[src/rtl/suma_pf_pipe.sv]
// suma_pf_pipe: multi-cycle floating-point adder/subtractor.
// It works on one operation at a time and walks through IDLE, ALIGN, ADD,
// NORM, ROUND and DONE. Operands with a zero exponent are flushed to zero.
// Rounding is round-to-nearest-even.
module suma_pf_pipe #(
    parameter int EXP_W = 8,
    parameter int MAN_W = 23
) (
    input  logic                   clk,
    input  logic                   rst_n,
    input  logic                   in_valid,
    output logic                   in_ready,
    input  logic [EXP_W+MAN_W:0]   a,
    input  logic [EXP_W+MAN_W:0]   b,
    input  logic                   op,
    output logic                   out_valid,
    input  logic                   out_ready,
    output logic [EXP_W+MAN_W:0]   result,
    output logic [3:0]             flags
);

    localparam int W   = 1 + EXP_W + MAN_W;
    localparam int MW  = MAN_W + 4;
    localparam int EW  = EXP_W + 2;
    localparam int LZW = $clog2(MW + 1);
    localparam logic [EXP_W-1:0] EXP_ONES = '1;
    localparam logic [EW-1:0]    EXP_MAX  = EW'((1 << EXP_W) - 1);
    localparam logic [W-1:0]     QNAN     = {1'b0, EXP_ONES, 1'b1, {(MAN_W-1){1'b0}}};

    typedef enum logic [2:0] {IDLE, ALIGN, ADD, NORM, ROUND, DONE} state_t;

    state_t              r_state;
    state_t              w_next;
    logic [W-1:0]        r_a;
    logic [W-1:0]        r_b;
    logic                r_op;
    logic                r_sign;
    logic                r_subtract;
    logic                r_zeroSign;
    logic                r_isZero;
    logic [EW-1:0]       r_exp;
    logic [MW-1:0]       r_manL;
    logic [MW-1:0]       r_manS;
    logic [MW:0]         r_sum;
    logic [MW-1:0]       r_man;
    logic                r_spec;
    logic [W-1:0]        r_specRes;
    logic [3:0]          r_specFlags;
    logic [W-1:0]        r_result;
    logic [3:0]          r_flags;

    // Leading-zero count; the highest set bit wins because it is visited last.
    function automatic logic [LZW-1:0] lzc(input logic [MW-1:0] v);
        lzc = LZW'(MW);
        for (int i = 0; i < MW; i++) begin
            if (v[i]) lzc = LZW'(MW - 1 - i);
        end
    endfunction

    // Operand decode, done while in ALIGN
    logic               w_sA, w_sB;
    logic [EXP_W-1:0]   w_eA, w_eB, w_eL, w_eS, w_diff;
    logic [MAN_W-1:0]   w_fA, w_fB;
    logic               w_zeroA, w_zeroB, w_nanA, w_nanB, w_infA, w_infB;
    logic               w_nan, w_inf, w_infSign, w_aBig;
    logic [W-2:0]       w_magA, w_magB;
    logic [MW-1:0]      w_extA, w_extB, w_mL, w_mS, w_shifted, w_mSal;
    logic               w_lost;
    logic [31:0]        w_diff32;

    assign w_sA    = r_a[W-1];
    assign w_sB    = r_b[W-1] ^ r_op;
    assign w_eA    = r_a[W-2:MAN_W];
    assign w_eB    = r_b[W-2:MAN_W];
    assign w_fA    = r_a[MAN_W-1:0];
    assign w_fB    = r_b[MAN_W-1:0];
    assign w_zeroA = (w_eA == '0);
    assign w_zeroB = (w_eB == '0);
    assign w_nanA  = (w_eA == EXP_ONES) && (w_fA != '0);
    assign w_nanB  = (w_eB == EXP_ONES) && (w_fB != '0);
    assign w_infA  = (w_eA == EXP_ONES) && (w_fA == '0);
    assign w_infB  = (w_eB == EXP_ONES) && (w_fB == '0);
    assign w_nan   = w_nanA | w_nanB | (w_infA & w_infB & (w_sA ^ w_sB));
    assign w_inf   = w_infA | w_infB;
    assign w_infSign = w_infA ? w_sA : w_sB;
    assign w_magA  = w_zeroA ? '0 : r_a[W-2:0];
    assign w_magB  = w_zeroB ? '0 : r_b[W-2:0];
    assign w_aBig  = (w_magA >= w_magB);
    assign w_extA  = w_zeroA ? '0 : {1'b1, w_fA, 3'b000};
    assign w_extB  = w_zeroB ? '0 : {1'b1, w_fB, 3'b000};
    assign w_eL    = w_aBig ? w_eA : w_eB;
    assign w_eS    = w_aBig ? w_eB : w_eA;
    assign w_mL    = w_aBig ? w_extA : w_extB;
    assign w_mS    = w_aBig ? w_extB : w_extA;
    assign w_diff  = w_eL - w_eS;
    assign w_diff32  = {{(32-EXP_W){1'b0}}, w_diff};
    assign w_shifted = w_mS >> w_diff;
    assign w_lost    = |(w_mS & ~({MW{1'b1}} << w_diff));
    assign w_mSal    = (w_diff32 >= 32'(MAN_W + 3)) ? {{(MW-1){1'b0}}, |w_mS}
                                                    : {w_shifted[MW-1:1], w_shifted[0] | w_lost};

    // Normalisation: carry-out shifts right, otherwise shift left by leading zeros
    logic [LZW-1:0] w_lz;
    logic [MW-1:0]  w_normMan;
    logic [EW-1:0]  w_normExp;

    assign w_lz      = lzc(r_sum[MW-1:0]);
    assign w_normMan = r_sum[MW] ? {r_sum[MW:2], r_sum[1] | r_sum[0]} : (r_sum[MW-1:0] << w_lz);
    assign w_normExp = r_sum[MW] ? (r_exp + EW'(1)) : (r_exp - EW'(w_lz));

    // Rounding to nearest even using guard/round/sticky
    logic                w_up, w_inexact;
    logic [MAN_W+1:0]    w_rnd;
    logic [EW-1:0]       w_rExp;
    logic [MAN_W-1:0]    w_rFrac;
    logic [W-1:0]        w_res;
    logic [3:0]          w_flg;

    assign w_up      = r_man[2] & (r_man[1] | r_man[0] | r_man[3]);
    assign w_inexact = |r_man[2:0];
    assign w_rnd     = {1'b0, r_man[MW-1:3]} + {{(MAN_W+1){1'b0}}, w_up};
    assign w_rExp    = r_exp + EW'(w_rnd[MAN_W+1]);
    assign w_rFrac   = w_rnd[MAN_W+1] ? w_rnd[MAN_W:1] : w_rnd[MAN_W-1:0];

    // Final result selection: specials, exact zero, overflow, underflow, normal
    always_comb begin
        w_res = '0;
        w_flg = '0;
        if (r_spec) begin
            w_res = r_specRes;
            w_flg = r_specFlags;
        end else if (r_isZero) begin
            w_res = {r_zeroSign, {(W-1){1'b0}}};
        end else if ($signed(w_rExp) >= $signed(EXP_MAX)) begin
            w_res = {r_sign, EXP_ONES, {MAN_W{1'b0}}};
            w_flg = 4'b0101;
        end else if ($signed(w_rExp) < $signed(EW'(1))) begin
            w_res = {r_sign, {(W-1){1'b0}}};
            w_flg = 4'b0011;
        end else begin
            w_res = {r_sign, w_rExp[EXP_W-1:0], w_rFrac};
            w_flg = {3'b000, w_inexact};
        end
    end

    // State register
    always_ff @(posedge clk) begin
        if (!rst_n) r_state <= IDLE;
        else        r_state <= w_next;
    end

    // Next-state logic: one state per cycle, waiting only in IDLE and DONE
    always_comb begin
        w_next = r_state;
        case (r_state)
            IDLE:    if (in_valid) w_next = ALIGN;
            ALIGN:   w_next = ADD;
            ADD:     w_next = NORM;
            NORM:    w_next = ROUND;
            ROUND:   w_next = DONE;
            DONE:    if (out_ready) w_next = IDLE;
            default: w_next = IDLE;
        endcase
    end

    // Handshake outputs decoded from state
    always_comb begin
        in_ready  = (r_state == IDLE);
        out_valid = (r_state == DONE);
        result    = r_result;
        flags     = r_flags;
    end

    // Datapath registers, advanced by the stage the FSM is in
    always_ff @(posedge clk) begin
        if (!rst_n) begin
            r_a <= '0; r_b <= '0; r_op <= 1'b0;
            r_sign <= 1'b0; r_subtract <= 1'b0; r_zeroSign <= 1'b0; r_isZero <= 1'b0;
            r_exp <= '0; r_manL <= '0; r_manS <= '0; r_sum <= '0; r_man <= '0;
            r_spec <= 1'b0; r_specRes <= '0; r_specFlags <= '0;
            r_result <= '0; r_flags <= '0;
        end else begin
            case (r_state)
                IDLE: if (in_valid) begin
                    r_a  <= a;
                    r_b  <= b;
                    r_op <= op;
                end
                ALIGN: begin
                    r_sign      <= w_aBig ? w_sA : w_sB;
                    r_subtract  <= w_sA ^ w_sB;
                    r_zeroSign  <= w_sA & w_sB;
                    r_exp       <= {2'b00, w_eL};
                    r_manL      <= w_mL;
                    r_manS      <= w_mSal;
                    r_spec      <= w_nan | w_inf;
                    r_specRes   <= w_nan ? QNAN : {w_infSign, EXP_ONES, {MAN_W{1'b0}}};
                    r_specFlags <= w_nan ? 4'b1000 : 4'b0000;
                end
                ADD: begin
                    r_sum <= r_subtract ? ({1'b0, r_manL} - {1'b0, r_manS})
                                        : ({1'b0, r_manL} + {1'b0, r_manS});
                end
                NORM: begin
                    r_man    <= w_normMan;
                    r_exp    <= w_normExp;
                    r_isZero <= (r_sum == '0);
                end
                ROUND: begin
                    r_result <= w_res;
                    r_flags  <= w_flg;
                end
                default: ;
            endcase
        end
    end

endmodule

[config.mk]
export PLATFORM = asap7
export DESIGN_NAME = suma_pf_pipe
export DESIGN_NICKNAME = d
export VERILOG_FILES = /design/src/rtl/suma_pf_pipe.sv
export SDC_FILE = /design/constraint.sdc
export NUM_CORES = 1
export LEC_CHECK = 0
export ABC_AREA = 1
export CORE_MARGIN = 3
export CORE_UTILIZATION = 57
export CORNER = BC
export CTS_BUF_LIST = BUFx8_ASAP7_75t_R
export CTS_CLUSTER_SIZE = 12
export DETAILED_ROUTE_END_ITERATION = 12
export DONT_BUFFER_PORTS = 1
export PLACE_DENSITY = 0.75
export SKIP_LAST_GASP = 1
export SLEW_MARGIN = 20
export SYNTH_ARGS = -nofsm -noshare
export SYNTH_HDL_FRONTEND = slang
export SYNTH_SLANG_ARGS = --single-unit
[constraint.sdc]
# times in ps, capacitances in fF
create_clock -name clk -period 679 [get_ports clk]
set_input_delay 67.9 -clock clk [delete_from_list [all_inputs] [get_ports clk]]
set_output_delay 67.9 -clock clk [all_outputs]
set_load 0.5 [all_outputs]
[Yosys cells after proc, flatten, opt, wreduce, memory -nomap -nowiden]
Cells that the tools add are included.
Word-level totals
  output and inout port bits: 38
  flip-flop bits (word level): 264
  memory bits (read-only): 0
  memories: 0
  bits in latches: 0
  memory bits (writable): 0
  bits of input ports: 69
  logic and storage cells: 131
Operators by class
  add/sub/neg operators: 7
  reduce and logical (&&, ||, !) cells: 18
  order comparisons: 4
  divide/modulo/power cells: 0
  muxes and demuxes: 56
  equality and inequality tests: 9
  shift-type cells: 3
  $mul: 0
  bitwise gates (word level): 16
Operators with widths (number)
  27-bit 2-to-1 mux: 6
  5-bit 2-to-1 mux: 26
  31-bit 2-to-1 mux: 4
  32-bit 2-to-1 mux: 3
  27-bit OR reduction: 2
  23-bit zero test: 2
  23-bit nonzero test: 2
  31-bit greater-or-equal comparator: 1
  27-bit by 27-bit adder with 28-bit output: 1
  28-bit zero test: 1
  28-bit 2-to-1 mux: 1
  27-bit by 27-bit subtractor with 28-bit output: 1
  27-bit AND: 1
  27-bit inverter: 1
  27-bit by 5-bit << shifter with 27-bit output: 1
  27-bit by 8-bit << shifter with 27-bit output, first input constant: 1
  27-bit by 8-bit >> shifter with 27-bit output: 1
  24-bit by 1-bit adder with 25-bit output: 1
  23-bit 2-to-1 mux: 1
  10-bit one-hot mux with 2 select lines: 1
  3-bit one-hot mux with 6 select lines: 1
  8-bit == test, second input constant: 2
  8-bit zero test: 2
  8-bit 2-to-1 mux: 2
  other kinds (25): 48

[Longest topological paths before layout]
Gate-level depths: netlist of run 1.
  depth after elaboration: 30
  gate-level depth with buffers: 32
  depth with buffers taken out: 31

[Worst setup path before layout of run 1]
No wires, ideal clock.
  kind: reg2reg
  start point: reg r_subtract
  end point: reg r_sum[27]
  path buffers: 2
  slack: 79.2 ps
  stages on the path, launching flop included: 33
  data required time: 663.9 ps
  clock period less this slack: 599.8 ps
  library setup time: 15.1 ps
  arrival time: 584.8 ps
  cells stage by stage: DFFHQNx1 -> INVx1 -> BUFx2 -> BUFx2 -> AO21x1 -> XOR2x2 -> AND2x2 -> AO21x1 -> OA22x2 -> AO221x1 -> OAI21x1 -> FAx1 -> FAx1 -> INVx1 -> AO221x1 -> OAI21x1 -> FAx1 -> FAx1 -> INVx1 -> NAND2x1 -> AO21x1 -> INVx1 -> AO21x1 -> NAND2x1 -> AOI21x1 -> AO21x1 -> NAND2x1 -> AOI21x1 -> OR2x2 -> AOI22x1 -> FAx1 -> XNOR2x2 -> OA21x2
RTL lines
  start: declaration: line 38  | logic r_subtract;
  start signal: assignment: line 191  | r_subtract <= w_sA ^ w_sB;
  end signal: assignment: line 201  | r_sum <= r_subtract ? ({1'b0, r_manL} - {1'b0, r_manS})
  end: declaration: line 44  | logic [MW:0] r_sum;

[Final worst setup path of run 1]
  start point: reg r_a[23]
  end point: reg r_manS[0]
On the way
  cells in the longest elaborated chain, start to end: 11
  elaborated cells between the ends (all ways): 17
  classes of those cells: add/sub: 1; order compare: 2; shift: 2; mux: 6; bitwise: 3; reduce/logical: 3
Ends and longest elaborated chain
  start: declaration: line 34  | logic [W-1:0] r_a;
  start signal: assignment: line 177  | r_a <= '0; r_b <= '0; r_op <= 1'b0;
  start signal: assignment: line 185  | r_a <= a;
  8-bit zero test: line 77  | assign w_zeroA = (w_eA == '0);
  31-bit 2-to-1 mux: line 86  | assign w_magA = w_zeroA ? '0 : r_a[W-2:0];
  31-bit greater-or-equal comparator: line 88  | assign w_aBig = (w_magA >= w_magB);
  8-bit 2-to-1 mux (on tied branches): line 91, 92
  8-bit subtractor: line 95  | assign w_diff = w_eL - w_eS;
  27-bit by 8-bit << shifter with 27-bit output: line 98  | assign w_lost = |(w_mS & ~({MW{1'b1}} << w_diff));
  27-bit inverter: line 98
  27-bit AND: line 98
  27-bit OR reduction: line 98
  1-bit OR: line 100  | : {w_shifted[MW-1:1], w_shifted[0] | w_lost};
  27-bit 2-to-1 mux *: line 99  | assign w_mSal = (w_diff32 >= 32'(MAN_W + 3)) ? {{(MW-1){1'b0}}, |w_mS}
  end signal: assignment: line 195  | r_manS <= w_mSal;
  end: declaration: line 43  | logic [MW-1:0] r_manS;
Mark *: on every way between the ends. The rest lies on a longest branch, timed or not.
A chain may end at the register's enable or synchronous reset.

==> reports/metrics.csv, run 1 <==
metric,value,unit
area_growth,0.748,%
hpwl,5.41,mm
numCtsBuffers,29,
tns,0,ps
outcome,"finished, final reports clean",
n_antenna_cell,0,
yosys-top-cells-area,"DFFHQNx1 (22%), AO21x1 (11%), AOI21x1 (9.7%)",
synth_xor_xnor_area_share,5.71,%
multi_input_comb_area,205,sq um
syn_area_per_cell,0.112,sq um
drt_iter0_drc,462,
cts-resized-gates,0,
power_frac_seq,18.3,%
htree_levels,1,
cts_setup_buffers,0,
cts_root_buffer,BUFx8,
start_util,58.2,%
clkSlewWorstSetupHoldPaths,12,ps
grt_first_pass_wirelength,10.4,mm
worst_pin_slew,231,ps
cap_violations,0,
grt_max_degree,113,
leakage,195,nW
fin_crit_sh,90.0,%
syn_area,298,sq um
synth_comb_area_leader,compound AO/OA/AOI/OAI gates,
combPwrFrac,69.7,%
hp-class,primary input to flip-flop,
start_kind,flip-flop,
drive_gt1_share,20.4,%
cts_tree,done,
gp_congestion,0.609,
path_common_cell,NAND2x2,
vias,21859,
end_kind,flip-flop,
wl,6.79,mm
overflow,0,
clk_path_buf_depth,3,
die-area,833,sq um
finalMaxSlewViolations,0,
setup_viol,0,
dp.cells,2681,
layout_setup_ws,68.1,ps
yosys_warnings,1,
boundaryPins,107,
layout.nets,2623,
fin_cells,2734,
critPathMaxStageDelay,61,ps
synth_nets,2731,
finalHoldViolCount,0,
synthSimpleGateAreaFrac,27.6,%
fp.dieW,28.9,um
p_clk_share,12.1,%
cp-startpoint,r_a[23],
ant_nets,0,
clk_latency,65,ps
slew_headroom,27.8,%
synth_top_cell_by_area,DFFHQNx1,
wl_per_cell,2.48,um
route.detailed.drc,0,
ys_ff_latch,228,
synthCells,2654,
grt_setup_unrepaired,no,
totalPowerFinal,3.68,mW
required,735,ps
die_h,28.9,um
synth_compound_area_share,34.9,%
intPower,1.87,mW
drt_first_pass_iters,4,
swShare,49.3,%
power.switching,1.81,mW
ir_drop,3.56,mV
synth-main-ff-cell,DFFHQNx1,
vias_per_cell,8.00,
fin_skew,4.97,ps
path_class,flip-flop to flip-flop,
max_freq,1640,MHz
synth_commonest_cells,"AO21x1 (358), INVx1 (297), NAND2x1 (283)",
yosysMostFrequentCell,AO21x1,
cp_data_arrival_time,667,ps
fillCellCount,2689,
clock-sinks,228,
hold_start,a[10],
power_density,12300,nW/um^2
yosys.area_share.adder,0.724,%
ys_seq_area_share,22.3,%
coreArea,512,sq um
port_buffers,0,
rows,83,
synth_top_area_share,22.3,%
reg2reg_from,r_a[23],
critPathMaxFanout,22,
grt_use_total,9.44,%
holdBufCountCts,0,
holdWs,10.8,ps
slowest_stage,DFFHQNx1,
layout_min_cycle_time,611,ps
synthArstFlopShare,0,%
register_area,66.5,sq um
pre_cts_slack,69.4,ps
grt_pass1_vias,19560,
synth_cell_types,40,
cell type report:
| cell class | count | area share (%) |
|---|---|---|
| Multi-Input combinational cell | 1960 | 68.4 |
| Inverter | 299 | 4.37 |
| Clock buffer | 36 | 2.10 |
| Tap cell | 166 | 1.61 |
| Timing Repair Buffer | 28 | 1.05 |
| Sequential cell | 228 | 22.1 |
| Clock inverter | 17 | 0.335 |
path summary, 6_finish.rpt:
kind	slack, ps	to	cells past startpoint
worst max-delay path	68	r_manS[0]	28
worst min-delay path	11	r_a[10]	1
worst max register to register	68	r_manS[0]	28
worst min register to register	38	r_specRes[30]	1
kinds of logic after synthesis:
group	count (synthesis)
adder cells (fa/ha/maj)	12
XOR/XNOR	106
flip-flops	228
AO/OA/AOI/OAI	983
buffers and inverters	466
AND/OR/NAND/NOR	859
power by group through the flow:
| stage | sequential, mW | combinational [mW] | clock (mW) |
|---|---|---|---|
| 3_5_place_dp | 0.688 | 2.54 | 0 |
| 3_3_place_gp | 0.687 | 2.51 | 0 |
| 5_1_grt | 0.676 | 2.65 | 0.465 |
| 6_report | 0.673 | 2.56 | 0.444 |
| 4_1_cts | 0.672 | 2.54 | 0.448 |
| 2_1_floorplan | 0.662 | 2.39 | 0 |
layer usage:
metal,wire [um],track usage (%),vias up
M1,-,-,8634
M2,2340,19.9,11974
M3,3550,20.8,1108
M4,701,2.81,143
M5,198,1.81,0
M6,0,0,0
M7,0,0,-
critical path: cells and delay by family (launching register included):
kind            cells  cell delay, ps
flops               1              61
simple gates       18             303
compound gates      6             111
xor+xnor            2              57
buf+inv             2              47
cells in the final DEF, fill, tap and decap left out, types with 36 or more instances in the layout:
master    instances
AND2x2          109
AND3x1           80
AO21x1          358
AOI21x1         249
BUFx8            36
DFFHQNx1        228
INVx1           304
NAND2x1         281
NAND3x1          57
NOR2x1          243
OA211x2          74
OA21x2          120
OAI21x1         149
XOR2x2           84
metrics by stage:
step / utilization (%) / cell area (sq um)
6_report: 58.7 / 300
5_1_grt: 58.7 / 300
4_1_cts: 58.7 / 300
3_5_place_dp: 57.2 / 293
3_3_place_gp: 57.1 / 292
2_1_floorplan: - / 298
flip-flops by register name (all words and copies together), names as in the netlist:
name        count
r_specRes       3
r_exp          10
result         32
r_man          27
r_b            32
r_sign          1
r_manS         27
r_manL         24
flags           4
r_zeroSign      1
r_state         3
r_isZero        1
r_sum          28
r_op            1
r_spec          1
r_subtract      1
r_a            32
Power figures use the tool's default switching activity.
==> run 2, diff against run 1 <==
--- a/config.mk
+++ b/config.mk
@@ -7,15 +7,15 @@
 export LEC_CHECK = 0
 export ABC_AREA = 1
 export CORE_MARGIN = 3
-export CORE_UTILIZATION = 57
+export CORE_UTILIZATION = 50
 export CORNER = BC
 export CTS_BUF_LIST = BUFx8_ASAP7_75t_R
 export CTS_CLUSTER_SIZE = 12
 export DETAILED_ROUTE_END_ITERATION = 12
 export DONT_BUFFER_PORTS = 1
-export PLACE_DENSITY = 0.75
+export GPL_TIMING_DRIVEN = 0
+export PLACE_DENSITY = 0.68
 export SKIP_LAST_GASP = 1
-export SLEW_MARGIN = 20
 export SYNTH_ARGS = -nofsm -noshare
 export SYNTH_HDL_FRONTEND = slang
 export SYNTH_SLANG_ARGS = --single-unit
==> reports/metrics.csv, run 2 (same netlist as run 1, synthesis figures left out) <==
metric,value,unit,change
clk_path_buf_depth,3,,unchanged
die-area,925,sq um,+11%
ir_drop,3.11,mV,-13%
grt_max_degree,14,,-88%
start_util,50.9,%,-7.3 points
grt_use_total,9.55,%,+0.11 points
leakage,202,nW,+3.8%
tns,0,ps,unchanged
fin_skew,4.64,ps,-0.325 ps
cts_root_buffer,BUFx8,,
grt_pass1_vias,20617,,+5.4%
layout_min_cycle_time,647,ps,+36.1 ps
r2r_slack,32,ps,-36 ps
power_density,12200,nW/um^2,-0.79%
hpwl,6.47,mm,+20%
clk_latency,66,ps,about the same
drt_iter0_drc,496,,+7.4%
grt_setup_unrepaired,no,,
ant_nets,0,,unchanged
reg2reg_from,r_subtract,,
clkSlewWorstSetupHoldPaths,13,ps,about the same
setup_viol,0,,unchanged
boundaryPins,107,,unchanged
die_h,30.4,um,+5.4%
start_kind,flip-flop,,
cp-startpoint,r_subtract,,
layout_common_cells,"AO21x1 (358), INVx1 (302), NAND2x1 (283), AOI21x1 (249), NOR2x1 (243)",,
grt_first_pass_wirelength,11.4,mm,+9.9%
placed_area,303,sq um,+3.5%
reg2reg_to,r_sum[26],,
cp_data_arrival_time,704,ps,+37 ps
totalPowerFinal,3.77,mW,+2.4%
required,736,ps,about the same
vias,22731,,+4.0%
cts_tree,done,,
r2r_cells,31,,+11%
cap_violations,0,,unchanged
finalMaxSlewViolations,0,,unchanged
hp-class,primary input to flip-flop,,
final_util,53.0,%,-5.7 points
cts_setup_buffers,0,,unchanged
n_antenna_cell,0,,unchanged
path_class,flip-flop to flip-flop,,
gp_congestion,0.647,,+6.3%
endpoint,r_sum[26],,
coreArea,585,sq um,+14%
area_growth,3.95,%,
max_freq,1550,MHz,-5.6%
drive_gt1_share,24.3,%,+3.9 points
slowest_stage,DFFHQNx1,,
vias_per_cell,7.90,,-1.2%
slew_headroom,79.3,%,+52 points
layout.nets,2761,,+5.3%
overflow,0,,unchanged
fin_crit_sh,95.3,%,+5.3 points
worst_pin_slew,66.1,ps,-165 ps
drt_first_pass_iters,4,,unchanged
rows,89,,+7.2%
wl,7.65,mm,+13%
numCtsBuffers,28,,-3.4%
cts-resized-gates,0,,unchanged
outcome,"finished, final reports clean",,
htree_levels,1,,unchanged
fp.dieW,30.4,um,+5.4%
finalHoldViolCount,0,,unchanged
layout_commonest_cell,AO21x1,,
wl_per_cell,2.66,um,+7.0%
port_buffers,0,,unchanged
route.detailed.drc,0,,unchanged
final_cell_area,310,sq um,+3.2%
critPathMaxStageDelay,52,ps,-9 ps
end_kind,flip-flop,,
clock-sinks,228,,unchanged
critPathMaxFanout,10,,-55%
holdBufCountCts,0,,unchanged
run 2: cell types whose count changed in the layout (fill, tap and decap cells not counted), moves of 2 or more:
cell     change
BUFx8        -3
BUFx4f       +2
BUFx2      +142
BUFx6f       +3
BUFx3        -8
NAND2x1      +2
INVx1        -2
BUFx16f      -2
NAND2x2      -2
run 2: metrics by stage:
step	std cells	setup slack [ps]	hold WS [ps]
after floorplan	2654	79.2	35.9
after global placement	2832	37.4	36.9
after detailed placement	2832	36.2	37.1
after CTS	2878	38.6	2.75
after global routing	2878	12.1	3.98
final	2878	31.9	7.37
run 2: worst min-delay path by stage:
| stage | to | startpoint | cells past startpoint | slack, ps |
|---|---|---|---|---|
| final | r_state[0] | in_valid | 2 | 7 |
| after global routing | r_state[0] | in_valid | 2 | 4 |
| after CTS | r_state[0] | in_valid | 2 | 3 |
| after detailed placement | r_specRes[30] | r_specRes[30] | 1 | 37 |
| after global placement | r_specRes[30] | r_specRes[30] | 1 | 37 |
| after floorplan | r_specRes[30] | r_specRes[30] | 1 | 36 |
run 2: power by group:
| part | internal (mW) | switching, mW |
|---|---|---|
| sequential | 0.595 | 0.0649 |
| combinational | 1.08 | 1.61 |
| clock | 0.226 | 0.193 |
| total | 1.90 | 1.87 |
run 2: area by class of cell:
cell class | instances | area (sq um)
multi-input combinational | 1960 | 205
inverter | 299 | 13.1
tap | 178 | 5.19
clock inverter | 13 | 0.816
sequential | 228 | 66.5
fill | 3169 | 275
clock buffer | 33 | 5.77
buffer | 167 | 13.2
run 2: critical path: cells and delay by family (launching register included):
kind                     cells  cell delay [ps]
AO/OA/AOI/OAI               14              235
XOR/XNOR                     1               22
adder cells (fa/ha/maj)      5              134
buffers and inverters        6              120
flip-flops                   1               52
AND/OR/NAND/NOR              5               70
run 2: layer usage:
layer  GRT usage, %  wire [um]
M4             2.28        671
M5             2.43        295
M2             18.9       2570
M6                0          0
M7                0          0
M3             22.1       4120
